==> src/rtl/pc_unit.sv <==
// Program counter for the fetch stage: next-PC selection,
// run/halt/step debug control and address breakpoints.
module pc_unit #(
  parameter int WIDTH = 32,
  parameter logic [WIDTH-1:0] RESET_VECTOR = '0,
  parameter logic [31:0] EXC_VECTOR = 32'h0000_0180,
  parameter int INC = 4,
  parameter int NUM_BP = 4,
  parameter int BPW = (NUM_BP > 1) ? $clog2(NUM_BP) : 1
) (
  input  logic             clk,
  input  logic             rst_n,
  input  logic             pcwrite,
  input  logic             redirect_valid,
  input  logic [WIDTH-1:0] redirect_pc,
  input  logic             exc_valid,
  input  logic             dbg_halt_req,
  input  logic             dbg_resume,
  input  logic             dbg_step,
  input  logic             bp_wr_en,
  input  logic [BPW-1:0]   bp_wr_idx,
  input  logic [WIDTH-1:0] bp_wr_addr,
  input  logic             bp_wr_enable,
  output logic [WIDTH-1:0] pc,
  output logic [WIDTH-1:0] pc_plus,
  output logic             halted,
  output logic             bp_hit,
  output logic [BPW-1:0]   bp_hit_idx
);

  localparam logic [WIDTH-1:0] EXC_W = WIDTH'(EXC_VECTOR);
  localparam logic [WIDTH-1:0] INC_W = WIDTH'(INC);

  typedef enum logic [1:0] {
    RUN    = 2'd0,
    HALTED = 2'd1,
    STEP   = 2'd2
  } state_t;

  state_t           state_q, state_d;
  logic [WIDTH-1:0] pc_q, pc_d;
  logic             skip_q, skip_d;
  logic             hit_q, hit_d;
  logic [BPW-1:0]   idx_q, idx_d;
  logic             halted_q;

  logic             bp_en_q   [NUM_BP];
  logic [WIDTH-1:0] bp_addr_q [NUM_BP];

  logic             match;
  logic [BPW-1:0]   match_idx;
  logic             upd;
  logic [WIDTH-1:0] cand;

  assign pc_plus    = pc_q + INC_W;
  assign pc         = pc_q;
  assign halted     = halted_q;
  assign bp_hit     = hit_q;
  assign bp_hit_idx = idx_q;

  // Breakpoint compare; scan high to low so the lowest slot wins.
  always_comb begin
    match     = 1'b0;
    match_idx = '0;
    for (int i = NUM_BP - 1; i >= 0; i--) begin
      if (bp_en_q[i] && (bp_addr_q[i] == pc_q)) begin
        match     = 1'b1;
        match_idx = BPW'(i);
      end
    end
  end

  // Next-PC candidate and debug state machine.
  always_comb begin
    state_d = state_q;
    pc_d    = pc_q;
    skip_d  = skip_q;
    hit_d   = 1'b0;
    idx_d   = idx_q;
    upd     = exc_valid | pcwrite;
    if (exc_valid) begin
      cand = EXC_W;
    end else if (redirect_valid) begin
      cand = redirect_pc;
    end else begin
      cand = pc_plus;
    end
    case (state_q)
      RUN: begin
        if (exc_valid) begin
          pc_d   = EXC_W;
          skip_d = 1'b0;
        end else if (dbg_halt_req) begin
          state_d = HALTED;
        end else if (match && !skip_q) begin
          state_d = HALTED;
          hit_d   = 1'b1;
          idx_d   = match_idx;
        end else if (upd) begin
          pc_d   = cand;
          skip_d = 1'b0;
        end
      end
      HALTED: begin
        if (dbg_resume) begin
          state_d = RUN;
          skip_d  = 1'b1;
        end else if (dbg_step) begin
          state_d = STEP;
        end
      end
      STEP: begin
        if (upd) begin
          pc_d    = cand;
          skip_d  = 1'b0;
          state_d = HALTED;
        end
      end
      default: state_d = RUN;
    endcase
  end

  // Core state registers.
  always_ff @(posedge clk or negedge rst_n) begin
    if (!rst_n) begin
      state_q  <= RUN;
      pc_q     <= RESET_VECTOR;
      skip_q   <= 1'b0;
      hit_q    <= 1'b0;
      idx_q    <= '0;
      halted_q <= 1'b0;
    end else begin
      state_q  <= state_d;
      pc_q     <= pc_d;
      skip_q   <= skip_d;
      hit_q    <= hit_d;
      idx_q    <= idx_d;
      halted_q <= (state_d == HALTED);
    end
  end

  // Breakpoint slots; out-of-range indices match no slot.
  always_ff @(posedge clk or negedge rst_n) begin
    if (!rst_n) begin
      for (int i = 0; i < NUM_BP; i++) begin
        bp_en_q[i]   <= 1'b0;
        bp_addr_q[i] <= '0;
      end
    end else begin
      for (int i = 0; i < NUM_BP; i++) begin
        if (bp_wr_en && (bp_wr_idx == BPW'(i))) begin
          bp_en_q[i]   <= bp_wr_enable;
          bp_addr_q[i] <= bp_wr_addr;
        end
      end
    end
  end

endmodule

==> config.mk <==
export PLATFORM = ihp-sg13g2
export DESIGN_NAME = pc_unit
export DESIGN_NICKNAME = d
export VERILOG_FILES = /design/src/rtl/pc_unit.sv
export SDC_FILE = /design/constraint.sdc
export NUM_CORES = 1
export LEC_CHECK = 0
export BUFFER_PORTS_ARGS = -buffer_cell sg13g2_buf_2
export CAP_MARGIN = 20
export CELL_PAD_IN_SITES_DETAIL_PLACEMENT = 0
export CELL_PAD_IN_SITES_GLOBAL_PLACEMENT = 1
export CORE_MARGIN = 22
export CORE_UTILIZATION = 48
export CTS_BUF_LIST = sg13g2_buf_16
export CTS_CLUSTER_DIAMETER = 100
export DETAILED_ROUTE_END_ITERATION = 16
export PLACE_DENSITY = 0.83
export SYNTH_ARGS = -nofsm -noshare
export SYNTH_HDL_FRONTEND = slang
export SYNTH_SLANG_ARGS = --single-unit
==> constraint.sdc <==
create_clock -name clk -period 2 [get_ports clk]
set_clock_uncertainty 0.05 [all_clocks]
set_input_delay 0.2 -clock clk [delete_from_list [all_inputs] [get_ports clk]]
set_output_delay 0.2 -clock clk [all_outputs]
set_load 0.02 [all_outputs]
== Yosys cells after proc, flatten, opt, wreduce, memory -nomap -nowiden ==
Index checks and enable logic that the tools add are counted.

* Flip-flop bits (word level): 171
* Word-level logic and storage cells: 80
* Bits of input ports: 76
* Output and inout port bits: 68

* Bitwise operators: 3
* Add/subtract/negate cells: 1
* Equality and inequality tests: 13
* Reduce and logical (&&, ||, !) cells: 17
* Multiplexer cells: 32

{| class="wikitable"
|+ Operator list
! operator !! number
|-
| 32-bit two-way mux || 6
|-
| 32-bit == test || 4
|-
| 32-bit case mux with 2 select lines || 1
|-
| 32-bit by 3-bit adder with 32-bit output, second input constant || 1
|-
| 2-bit two-way mux || 10
|-
| 1-bit two-way mux || 13
|-
| 1-bit logical AND || 9
|-
| 4-bit AND reduction || 2
|-
| 2-bit by 1-bit == test with 1-bit output, second input constant || 3
|-
| 2-bit == test, second input constant || 3
|-
| 3-bit != test, second input constant || 2
|-
| 2-bit case mux with 3 select lines || 1
|-
| 2-bit zero test || 2
|-
| 1-bit case mux with 3 select lines || 1
|-
| 3-bit AND reduction || 1
|-
| 3-bit nonzero test || 1
|-
| 2-bit != test, second input constant || 1
|-
| 1-bit inverter || 2
|-
| 2-bit nonzero test || 1
|-
| 1-bit zero test || 1
|-
| 1-bit OR || 1
|}

== Depth between registers and ports, before layout ==
Gate-level depths: netlist (run 1).

* Word-level depth: 12
* Mapped depth: 12

== Least setup slack after synthesis (run 1) ==
No wires, ideal clock.

* Path kind: flip-flop to flip-flop
* From: register pc_q[3] (netlist: pc[3])
* To: register pc_q[31] (netlist: pc[31])
* Path slack: 0.257 ns
* Setup time: 0.117 ns
* Period minus slack after synthesis: 1.743 ns
* Buffers on the path: 3
* Arrival: 1.576 ns
* Stages on the path, launching flop included: 12
* Path through: dfrbpq_1 buf_16 nand4_1 buf_4 nor3_2 and4_1 buf_4 nand4_1 xnor2_1 a21oi_1 nor2b_1 a21o_1

* Elaborated cells between the ends (all ways): 23
* Those cells by class: add/sub (1); eq/ne (5); mux (11); reduce/logical (6)

{| class="wikitable"
|+ RTL lines
! what !! line !! text
|-
| from (decl) || 41 || <nowiki>logic [WIDTH-1:0] pc_q, pc_d;</nowiki>
|-
| from (signal assigned) || 134 || <nowiki>pc_q <= pc_d;</nowiki>
|-
| 32-bit by 3-bit adder with 32-bit output * || 55 || <nowiki>assign pc_plus = pc_q + INC_W;</nowiki>
|-
| net pc_plus[31] || 25 || <nowiki>output logic [WIDTH-1:0] pc_plus,</nowiki>
|-
| 32-bit two-way mux * || 83 || <nowiki>end else if (redirect_valid) begin</nowiki>
|-
| 32-bit two-way mux * || 81 || <nowiki>if (exc_valid) begin</nowiki>
|-
| 32-bit two-way mux * || 99, 113 ||
|-
| 32-bit two-way mux || 95 || <nowiki>end else if (match && !skip_q) begin</nowiki>
|-
| 32-bit two-way mux || 93 || <nowiki>end else if (dbg_halt_req) begin</nowiki>
|-
| 32-bit two-way mux || 90 || <nowiki>if (exc_valid) begin</nowiki>
|-
| 32-bit case mux with 2 select lines * || 88 || <nowiki>case (state_q)</nowiki>
|}

Mark *: on every way through the listed nets, which the timed path passes. The rest lies on a longest branch. The select of a mux whose other input is x is not followed.
A chain may end at the register's enable or synchronous reset.

== Final worst setup path (run 1) ==
* From: register pc_q[5] (netlist: pc[5])
* To: register pc_q[12] (netlist: pc[12])

* Longest elaborated chain between the ends: 9
* Elaborated cells between the ends (all ways): 23
* Those cells by class: add/sub (1); eq/ne (5); mux (11); reduce/logical (6)

{| class="wikitable"
|+ RTL lines
! what
|-
| branches (longest 9 deep; another with 32-bit by 3-bit adder with 32-bit output)
|}

Several ways; the timed one is not identified. The select of a mux whose other input is x is not followed.

==> run summary, run 1 <==
Relative to the synthesized area, the layout overhead comes to 24.3%. The tools report the post-synthesis cell area as 17,900 sq um. In this run, CTS created clock tree buffers numbering 49. After synthesis, the largest area contributor takes up 46.5% of total cell area. The maximum number of pins on one net before global-route repair was 17. For the core box area, the log shows 36,500 sq um.

The estimated wirelength of the detail-placed design is 35.4 mm, and the number of search-and-repair iterations in the first detailed-routing pass is 4. After the first detailed-routing iteration, the DRC count stood at 517. The number of warnings issued by yosys was 1. The run gives 37.1% as the clock power share. The internal power was 10,100 uW; the overall routing resource usage was 10.5%. The number of sinks handled by clock tree synthesis is 170. The routed design uses 1.43 mm of Metal4 wire. For the pin with the worst max-slew slack, the measured transition is 0.617 ns.

Each instance of the synthesized netlist takes up on average 18.9 sq um. From bottom edge to top edge, the die measures 237 microns. Clock tree synthesis selected as its root buffer the cell sg13g2_buf_16. After floorplanning, the core was divided into 50 placement rows. The run gives 56,300 sq um as the area enclosed by the die boundary.

Library cell occupying the most area in the post-synthesis netlist: sg13g2_dfrbpq_1. In the final routing, the length of wire on Metal2 measures 22.7 mm. Max-cap violations in this run came to 0. The flow inserted 0 tap cells. The power density relative to cell area works out to 593 nW/um^2. For the worst slew margin relative to its limit, the log shows 75.4%. In this run, synthesis produced a sequential element count of 170. Endpoint class of the critical path: a register. For the maximum level of the CTS H-tree, the log shows 5. The tools report the number of antenna violations at the first check in global routing as 0.

After synthesis, the netlist uses 34 different library cells. Fill cells in the final layout number 1,825. The top fanout value on the critical path is 8, and the arrival time at the worst endpoint is 2.05 ns. For the worst setup path, the data required time is 2.13 ns. Across the whole layout, storage elements account for 8380 sq um. For the global-route wire length before repair, the log shows 64.7 mm. The run gives 0 as the number of hold-slack violations in the final timing report. In the final layout, the share of cells above drive strength 1 is 22.2%.

The switching power share of the total works out to 23.7%. Clock-pin slew was measured on the worst setup and hold paths at 0.02 ns. Summing all multi-input logic gate instances after layout gives 8690 sq um. Number of max-fanout violations in the final report: 1. Sorting the synthesized cells by how often they occur yields 170 x sg13g2_dfrbpq_1, 138 x sg13g2_mux2_1, 96 x sg13g2_xor2_1. Once detail routing completed, the nets flagged for antenna violations numbered 0. The worst setup path is launched from a register. The tools report the total DRC errors in the routed layout as 0.

In this run, flip-flops and latches consume 44.1% of the power. The flow ran to the end, but the final reports show violations. The sum of overflow across all layers after global routing came out at 0. After routing, the total negative slack on setup checks comes to 0 ns. Most frequently used flop master after synthesis: sg13g2_dfrbpq_1. The count of non-filler cells in the finished layout was 1,244; the part of the power in combinational logic was 18.8%.

The Metal3 wire length came out at 20.4 mm. The clock period minus worst slack came out at 1.93 ns. The path class of the tightest hold or removal check is input pin to register. Detailed routing inserted a total of 8,022 vias.

After detailed placement, the design holds a cell count of 1,140. Wires add up to 44.6 mm. Timing would allow up to 519 MHz. The final layout contains 1,312 nets.

By area the synthesized netlist is led by sg13g2_dfrbpq_1 46%, sg13g2_mux2_1 14%, sg13g2_xor2_1 7.8%. The setup path with the least slack is of type register to register. TritonCTS built the clock tree. Hold is met by 0.0717 ns.

The analysis attributes to net switching a power of 3130 uW. The total inserted antenna cells came out at 0. In this run the static leakage power is 1.07 uW. Die outline width: 237 microns. The final-report setup violation count came out at 0. The longest clock path from root to sink contains 3 buffers. For this run, the register share of the synthesized area comes to 46.5%. Once the floorplan was initialized, standard cells occupied 49.1% of the core.

The tools report the count of final max-slew check failures as 0. The number of nets in the synthesized netlist is 1,025. Number of global-route vias before repair: 8,380. Final clock period utilization by the worst path: 96.3%. Across the VDD grid, the largest voltage drop is 0.0108 V. For the post-synthesis cell count, the log shows 949. The number of I/O port buffers was 143; the via-per-instance ratio was 6.45. sg13g2_dfrbpq_1 is the most common cell in the netlist. Setup repair after global routing could not meet its margin everywhere. The final reports fail on fanout limit. The detailed-route wire length per cell works out to 35.8 microns.

144 I/O pins were placed. Clock latency on the worst-skew pair, taken at its later pin, is 0.31 ns. The final weighted congestion of routability-driven global placement was 0.576.
-- critical path, cell delays in order, from the launching register on --
cell and delay [ns]:
sg13g2_dfrbpq_2 0.19, sg13g2_buf_4 0.11, sg13g2_xor2_1 0.16, sg13g2_nor4_2 0.23
sg13g2_nand4_1 0.17, sg13g2_nor4_1 0.18, sg13g2_or4_1 0.18, sg13g2_a21o_1 0.28
sg13g2_a21o_1 0.14, sg13g2_a21o_1 0.11
-- final cells by class --
class,count,share of cell area [%]
Multi-Input combinational cell,684,39.0
Timing Repair Buffer,316,12.8
Clock buffer,49,9.98
Inverter,15,0.367
Clock inverter,10,0.244
Sequential cell,170,37.6
-- layout by cell type (no fill, tap or decap), types with 2 or more instances in the layout --
| cell | n |
|---|---|
| sg13g2_a21o_1 | 32 |
| sg13g2_a21oi_1 | 39 |
| sg13g2_a21oi_2 | 3 |
| sg13g2_a22oi_1 | 9 |
| sg13g2_and2_1 | 19 |
| sg13g2_and2_2 | 2 |
| sg13g2_and4_1 | 4 |
| sg13g2_buf_1 | 126 |
| sg13g2_buf_16 | 49 |
| sg13g2_buf_2 | 165 |
| sg13g2_buf_4 | 7 |
| sg13g2_buf_8 | 5 |
| sg13g2_dfrbpq_1 | 144 |
| sg13g2_dfrbpq_2 | 26 |
| sg13g2_dlygate4sd3_1 | 13 |
| sg13g2_inv_1 | 25 |
| sg13g2_mux2_1 | 138 |
| sg13g2_nand2_1 | 31 |
| sg13g2_nand2_2 | 5 |
| sg13g2_nand2b_1 | 26 |
| sg13g2_nand3_1 | 23 |
| sg13g2_nand3b_1 | 5 |
| sg13g2_nand4_1 | 24 |
| sg13g2_nor2_1 | 24 |
| sg13g2_nor2b_1 | 20 |
| sg13g2_nor3_1 | 28 |
| sg13g2_nor3_2 | 2 |
| sg13g2_nor4_1 | 39 |
| sg13g2_nor4_2 | 9 |
| sg13g2_o21ai_1 | 33 |
| sg13g2_or2_1 | 4 |
| sg13g2_or3_1 | 3 |
| sg13g2_xnor2_1 | 60 |
| sg13g2_xor2_1 | 96 |
-- layer usage --
| metal | up-vias | part of all wire, % | track usage [%] |
|---|---|---|---|
| Metal5 | - | 0.10 | 0 |
| Metal4 | 3 | 3.2 | 0.252 |
| Metal3 | 212 | 46 | 17.4 |
| Metal2 | 3784 | 51 | 25.0 |
| Metal1 | 4023 | - | - |
-- cell families after synthesis --
| logic type | after synthesis | share of synthesized area, % |
|---|---|---|
| AND/OR/NAND/NOR | 273 | 14.7 |
| AO/OA/AOI/OAI | 117 | 6.75 |
| XOR/XNOR | 156 | 12.6 |
| multiplexers | 138 | 14.0 |
| buffers and inverters | 95 | 5.52 |
| flip-flops | 170 | 46.5 |
-- through the flow --
step / setup WS, ns / total power, uW / cell area [sq um] / utilization, %
floorplan: 0.257 / 7290 / 17900 / -
global placement: -0.0171 / 8120 / 19300 / 52.9
detailed placement: -0.0577 / 8150 / 19300 / 52.9
CTS: 0.00228 / 13100 / 21700 / 59.4
global route: -0.0461 / 13600 / 22300 / 61.1
finish: 0.0748 / 13200 / 22300 / 61.1
-- path summary, 6_finish.rpt --
path                                start       endpoint  slack, ns  depth (start not counted)
min in group asynchronous           rst_n          pc[9]       0.22                          2
setup / recovery                    pc[5]         pc[12]       0.07                          9
max in group asynchronous           rst_n          pc[0]       1.12                          4
hold reg to reg             bp_hit_idx[1]  bp_hit_idx[1]       0.27                          1
hold / removal             bp_wr_addr[14]  bp_addr_q[46]       0.07                          2
setup reg to reg                    pc[5]         pc[12]       0.07                          9
-- sequential cells by signal, summed over array words and instances, names as in the netlist --
name        count
pc             32
bp_addr_q     128
state_q         2
bp_hit          1
bp_hit_idx      2
skip_q          1
bp_en_q         4
-- power by group through the flow --
stage,Sequential (uW),Combinational (uW),Clock [uW]
final,5830,2480,4900
after detailed placement,5850,2290,0
after global placement,5840,2280,0
after floorplan,5670,1620,0
after CTS,5840,2320,4900
after global routing,5880,2660,5060
-- repair_timing --
item | in CTS | in global routing
gates resized for setup | 22 | 32
endpoints found under the hold margin | 0 | 32
endpoints found under the setup margin | 38 | 45
hold buffers | 0 | 13
pin swaps | 4 | 17
setup buffers | 5 | 27
gates cloned | 0 | 0
(Power assumes the default switching activity.)
==> run 2: changes to the inputs <==
--- a/config.mk
+++ b/config.mk
@@ -9,11 +9,13 @@
 export CAP_MARGIN = 20
 export CELL_PAD_IN_SITES_DETAIL_PLACEMENT = 0
 export CELL_PAD_IN_SITES_GLOBAL_PLACEMENT = 1
-export CORE_MARGIN = 22
+export CORE_ASPECT_RATIO = 1.1
+export CORE_MARGIN = 35
 export CORE_UTILIZATION = 48
 export CTS_BUF_LIST = sg13g2_buf_16
 export CTS_CLUSTER_DIAMETER = 100
 export DETAILED_ROUTE_END_ITERATION = 16
+export HOLD_SLACK_MARGIN = 0.1
 export PLACE_DENSITY = 0.83
 export SYNTH_ARGS = -nofsm -noshare
 export SYNTH_HDL_FRONTEND = slang
==> run 2 against run 1 <==
The run still ends with fanout limit unresolved; die area increased by 23%; via count increased by 8.0%; cell count rose by 4.7%; worst setup slack got worse by 0.035 ns; critical path depth is 2 higher; utilization increased by 2.6 points; clock power barely moved; critical path type unchanged; largest cell class unchanged.
==> run summary, run 2 (synthesis results as in run 1) <==
Most repeated library cell on the critical path: sg13g2_nor4_1. The die covers 69,300 sq um. The core region is 36,100 sq um. The data required time at the worst endpoint came out at 2.13 ns. The number of well taps was 0.

The area growth from synthesis to layout is 28.4%. The logs give 0.142 ns for the final-layout worst hold slack and 0 for the sum of overflow across all layers after global routing. The signal on the critical path passes through buf_1 -> xor2_1 -> nor4_1 -> nand4_1 -> nor4_1 -> or4_1 -> a21oi_1 -> buf_4 -> buf_2 -> o21ai_1 -> a21o_1. The delay of the slowest cell on the worst path was 0.21 ns. Number of antenna violations at the first check in global routing: 0.

For the finished layout, the period the worst path requires is 1.96 ns. The layout filler cell count came out at 1,705. In this run, CTS created clock tree buffers numbering 49. The tools report the static leakage power as 1.03 uW. The tools report the startpoint class of the critical path as a register. The final clock period utilization by the worst path is 98.0%, and the clock insertion delay at the later pin of the skew report is 0.30 ns. Dividing the detail-routed wire length by the instance count gives 36.7 microns. The min-delay analysis places its worst path in the category input pin to async pin. Port buffering added 143 buffers. In the final design database the tool counted 1,371 nets. The post-route netlist has 20.8% of its cells at a drive strength greater than 1. Post-place setup slack: 0.0429 ns. Across all layers, the routed design uses 8,661 vias. The category of the most critical setup path is register to register. The global-route wire length before repair is 67.7 mm, and the power density relative to cell area is 580 nW/um^2. Overall routing resource usage: 8.77%. Commonest non-fill, non-tap cell in the layout: sg13g2_buf_2. In the routed layout, each cell is associated on average with a via count of 6.65.

In the final layout, flip-flops and latches occupy 8370 sq um. Final weighted congestion of routability-driven global placement: 0.615. The number of max-fanout violations in the final report is 1. Endpoint class of the critical path: a register. In this run the core area contains 52 standard-cell rows. The worst-margin pin slew came out at 0.617 ns.

TritonCTS built the clock tree. No sink is reached through more buffers than the 3 on the longest clock path. The logs give 0 for the final-report setup violation count and 0 for the residual antenna-violating net count after detailed routing.

The run gives 0.0403 ns as the worst setup margin. The floorplan step set the die height to 273 microns. The maximum number of pins on one net before global-route repair is 17. Total power for the finished layout comes to 13,300 uW. The count of final max-slew check failures is 0, and the total inserted antenna cells is 0.

The number of search-and-repair iterations in the first detailed-routing pass is 4. Cells fill 63.7% of the core in the end. The logs give 38.0 mm for the estimated wirelength of the detail-placed design and 49.6% for the initial core utilization. The top fanout value on the critical path works out to 8. For the final routed database, the setup TNS stands at 0 ns. In the layout the commonest cells are 160 x sg13g2_buf_2, 152 x sg13g2_buf_1, 145 x sg13g2_dfrbpq_1, 138 x sg13g2_mux2_1, 96 x sg13g2_xor2_1. For the maximum level of the CTS H-tree, the log shows 5. Timing would allow up to 510 MHz. From left edge to right edge, the die measures 254 microns. At the worst endpoint, the arrival time is 2.09 ns. In the final layout, the multi-input gates occupy 8650 sq um. bp_addr_q holds more flip-flops than any other register. The register with the most flip-flops in the layout has 128 of them. After clock tree synthesis, the clock-pin slew on the worst setup and hold paths is 0.02 ns.

Across the run, the number of max-cap violations was 0. The count of boundary I/O pins was 144. The run finished, with violations left. Setup repair after global routing could not meet its margin everywhere. The number of global-route vias before repair was 8,635. The number of hold-slack violations in the final timing report was 0; the violation count after the first detailed-routing iteration was 519. Root cell of the clock tree: sg13g2_buf_16. In the routed design, unresolved DRC markers number 0.

The tools report the number of sinks handled by clock tree synthesis as 170. Summed over all layers, the routed wires come to 47.9 mm. The checks that failed: fanout limit. The slowest stage of the critical path belongs to the cell sg13g2_nor4_1. IR analysis of the VDD net gives a maximum drop of 0.0126 V. Headroom to the max-slew limit came out at 75.4%.
==> run 2: critical path: cells and delay by family (launching register included) <==
kind	cells	cell delay [ns]
buffers and inverters	3	0.42
AND/OR/NAND/NOR	4	0.72
AO/OA/AOI/OAI	3	0.29
flip-flops	1	0.19
XOR/XNOR	1	0.16
==> run 2: report_power, final <==
part	internal (uW)	total (uW)	switching [uW]
clock network	3560	4900	1340
registers	5390	5830	435
logic	1210	2610	1400
==> run 2: area by class of cell <==
cell class	count	share of cell area (%)
inverters	15	0.355
clock inverters	10	0.237
multi-input cells	684	37.6
flip-flops and latches	170	36.4
repair buffers	375	15.8
clock buffers	49	9.66
==> run 2: final timing paths <==
kind,startpoint,to,slack (ns),depth (start not counted)
min in group clk,redirect_pc[10],pc[10],0.15,4
max in group asynchronous,rst_n,bp_addr_q[107],1.06,4
max reg2reg,pc[3],pc[14],0.04,11
max,pc[3],pc[14],0.04,11
min,rst_n,bp_addr_q[61],0.14,1
min reg2reg,bp_hit_idx[0],bp_hit_idx[0],0.27,1
==> run 2: metrics by stage <==
step	instances	cell area [sq um]
after floorplan	949	17900
after global placement	1141	19300
after detailed placement	1141	19300
after CTS	1251	22400
after global routing	1303	23000
final	1303	23000
==> run 2: timing repair <==
| action | 4_1_cts | 5_1_grt |
|---|---|---|
| setup buffers | 9 | 50 |
| setup endpoints to repair | 14 | 50 |
| pin swaps | 7 | 19 |
| hold buffers | 42 | 3 |
| gates resized for setup | 15 | 32 |
| hold endpoints to repair | 138 | 3 |
==> run 2: metal layers <==
| metal | up-vias | wire, microns | part of all wire, % | track usage [%] |
|---|---|---|---|---|
| Metal2 | 4085 | 22700 | 47 | 20.4 |
| Metal5 | - | 100 | 0.21 | 0 |
| Metal1 | 4146 | - | - | - |
| Metal3 | 416 | 21900 | 46 | 14.6 |
| Metal4 | 14 | 3180 | 6.6 | 0.706 |
==> run 3: changes to the inputs <==
--- a/config.mk
+++ b/config.mk
@@ -17,6 +17,7 @@
 export DETAILED_ROUTE_END_ITERATION = 16
 export HOLD_SLACK_MARGIN = 0.1
 export PLACE_DENSITY = 0.83
+export SETUP_SLACK_MARGIN = 0.4
 export SYNTH_ARGS = -nofsm -noshare
 export SYNTH_HDL_FRONTEND = slang
 export SYNTH_SLANG_ARGS = --single-unit
==> run 3 against run 2 <==
The flow still finishes with violations (fanout limit); sequential cell count unchanged; die area unchanged; power increased by 2.5%; clock power about the same; via count increased by 2.9%; register-to-register slack improved by 0.04 ns; combinational power increased by 13%; critical path depth decreased by 1; critical path type unchanged; highest routed layer unchanged.
==> run summary, run 3 (synthesis results as in run 1) <==
The run finished, with violations left. The checks that failed: fanout limit. The detailed-route wire length per cell was 36.4 microns; the number of placement rows was 52. Dividing the detail-routed via count by the number of cells gives 6.45.

The height of the die was 273 microns. Per report_power, the sequential group accounts for 42.6% of the total. At the worst endpoint, the arrival time is 2.04 ns.

For the global-route wire length before repair, the log shows 71.3 mm. Entering global routing, the biggest net connects 17 pins. The endpoint class of the critical path was a register. The overall routing resource usage is 9.23%.

Port buffering added 143 buffers. The clock power share was 35.9%; the count of final max-slew check failures was 0. Counting instances, the worst hold path has a depth of 3.

The filler cells instantiated in the layout total 1,595. Setup violations remaining at the end of the flow were counted as 0. The logs give 19,500 sq um for the cell area after placement and 8,915 for the via count of the routed design. In this run, CTS created clock tree buffers numbering 49.

The number of hold-slack violations in the final timing report is 0. The logs give 49.6% for the initial core utilization and 1,149 for the cell count after placement. The logs give 1 for the number of max-fanout violations in the final report and 3.37 mm for the routed length on Metal4.

In this run the most critical hold path is launched from redirect_pc[1]. The logs give 0.138 ns for the final-layout worst hold slack and 520 MHz for the achievable frequency. Once layout is complete, the cells apart from fillers number 1,382. The worst slew margin relative to its limit was 78.7%. The library cells used most frequently in the layout, excluding fill and tap cells, are 192 x sg13g2_buf_1, 174 x sg13g2_buf_2, 140 x sg13g2_dfrbpq_1, 138 x sg13g2_mux2_1, 96 x sg13g2_xor2_1. The worst voltage drop across the vdd grid is 0.0146 V. 0 antenna diodes ended up in the layout.

For the sum of overflow across all layers after global routing, the log shows 0. At the pin with the least slew margin, the transition time is 0.534 ns. The count of boundary I/O pins came out at 144. The tools report the capture endpoint of the worst hold path as pc[1].

At the later pin of the worst-skew pair, clock insertion delay measures 0.29 ns. By startpoint and endpoint, the worst setup path is classified as register to register. The tools report the estimated wirelength of the detail-placed design as 38.1 mm. After clock tree synthesis, the clock-pin slew on the worst setup and hold paths is 0.02 ns. For the Metal3 wire length, the log shows 23.1 mm. In this run the remaining antenna-violating nets after routing total 0.

Internal power comes to 10,400 uW. Across the placement rows, the number of tap cells is 0. The area enclosed by the die boundary is 69,300 sq um, and the final-stage net count is 1,448.

The floorplan step set the die width to 254 microns. Commonest non-fill, non-tap cell in the layout: sg13g2_buf_1. The number of antenna violations at the first check in global routing is 0, and the total DRC errors in the routed layout is 0.

The register with the most flip-flops in the layout has 128 of them. Before antenna repair, the detailed router went through 5 iterations. In the final timing run, aggregate negative setup slack is 0 ns. The tools report the end of the worst register-to-register path as pc[10].

The longest clock path from root to sink contains 3 buffers. The tools report the root cell of the clock tree as sg13g2_buf_16. Setup repair after global routing could not meet its margin everywhere. At the end of routability-driven placement, the weighted congestion stood at 0.552. The part of the power in combinational logic was 21.5%; the maximum level of the CTS H-tree was 5.

The worst setup path is launched from a register. After detailed routing, the total wire length is 50.3 mm. The min-delay analysis places its worst path in the category input pin to register. Power spread over the standard cell area amounts to 562 nW/um^2. CTS saw 170 sinks. The worst path needs 1.92 ns of the cycle, external delays included. Tracing the worst setup path back leads to its startpoint at pc[18]. For this block, wires on Metal2 add up to 23.7 mm. The analysis attributes to net switching a power of 3290 uW.

STA puts the critical path data required time at 2.12 ns. The finished cells cover 24,300 sq um. TritonCTS built the clock tree.

The ratio of cells with drive above 1 in the final layout came out at 26.0%. The tools report the number of maximum-capacitance violations as 0. Net switching is 24.1% of the power.

The number of global-route vias before repair was 9,123; the top fanout value on the critical path was 7. The logs give 36,100 sq um for the core box area and 0.08 ns for the register-to-register path setup slack. Measured in cells, the most critical reg-to-reg path has a length of 10. Relative to the synthesized area, the layout overhead comes to 35.9%. The tools report the startpoint of the worst-slack reg-to-reg timing path as pc[18]. The static leakage power is 0.977 uW. The largest register by flop count is bp_addr_q.

The final clock period utilization by the worst path was 96.2%. For the violation count after the first detailed-routing iteration, the log shows 710.
[run 3: changes by cell type in the layout (fill, tap and decap cells not counted), moves of 6 or more]
cell / delta
sg13g2_buf_1: +40
sg13g2_a21oi_1: -12
sg13g2_nor4_2: +11
sg13g2_dlygate4sd3_1: -7
sg13g2_a21oi_2: +12
sg13g2_nor4_1: -11
sg13g2_buf_8: +23
sg13g2_nand2_1: -6
sg13g2_buf_2: +14
sg13g2_nand2_2: +6
[run 3: layout make-up]
class                   count  area, sq um  share of cell area (%)
multi-input cells         684         8900                    36.6
flip-flops and latches    170         8380                    34.4
clock buffers              49         2220                    9.13
inverters                  15         81.6                   0.335
clock inverters            12         65.3                   0.268
repair buffers            452         4690                    19.3
[run 3: worst max-delay path, stage by stage, from the launching register on]
cell and delay, ns:
sg13g2_dfrbpq_2 0.23, sg13g2_xor2_1 0.14, sg13g2_nor4_1 0.25, sg13g2_nand4_1 0.24, sg13g2_nor4_2 0.18, sg13g2_or4_1 0.20
sg13g2_a21oi_2 0.13, sg13g2_buf_8 0.12, sg13g2_buf_8 0.08, sg13g2_o21ai_1 0.05, sg13g2_a21o_1 0.13
[run 3: repair_timing]
action / in CTS / in global routing
setup endpoints to repair: 61 / 61
pin swaps: 47 / 22
endpoints found under the hold margin: 135 / 0
setup buffers: 108 / 26
hold buffers: 38 / 0
gates resized for setup: 123 / 23
[run 3: power groups by stage]
stage / clock network, uW / logic, uW / registers, uW
floorplan: 0 / 1630 / 5670
global placement: 0 / 2380 / 5850
detailed placement: 0 / 2390 / 5860
CTS: 4920 / 2800 / 5820
global route: 5060 / 3140 / 5870
finish: 4910 / 2940 / 5820
[run 3: metal layers]
| metal | global-route usage [%] | up-vias | part of all wire [%] |
|---|---|---|---|
| Metal2 | 21.5 | 4187 | 47 |
| Metal4 | 0.744 | 13 | 6.7 |
| Metal3 | 15.3 | 405 | 46 |
| Metal5 | 0 | - | 0.21 |
| Metal1 | - | 4310 | - |
[run 3: how the worst max path moves through the flow]
stage | depth (start not counted) | slack (ns) | endpoint
2_1_floorplan | 11 | 0.36 | pc[31]
3_3_place_gp | 11 | 0.06 | pc[8]
3_5_place_dp | 10 | 0.05 | pc[22]
4_1_cts | 8 | 0.14 | pc_plus[29]
5_1_grt | 12 | 0.02 | pc[1]
6_report | 10 | 0.08 | pc[10]
[run 3: stage by stage]
| stage | setup slack [ns] | total power, uW | util [%] |
|---|---|---|---|
| detailed placement | 0.0476 | 8250 | 53.9 |
| CTS | 0.138 | 13500 | 66.5 |
| global placement | 0.0598 | 8220 | 53.9 |
| finish | 0.0768 | 13700 | 67.4 |
| floorplan | 0.362 | 7300 | - |
| global route | 0.0217 | 14100 | 67.4 |
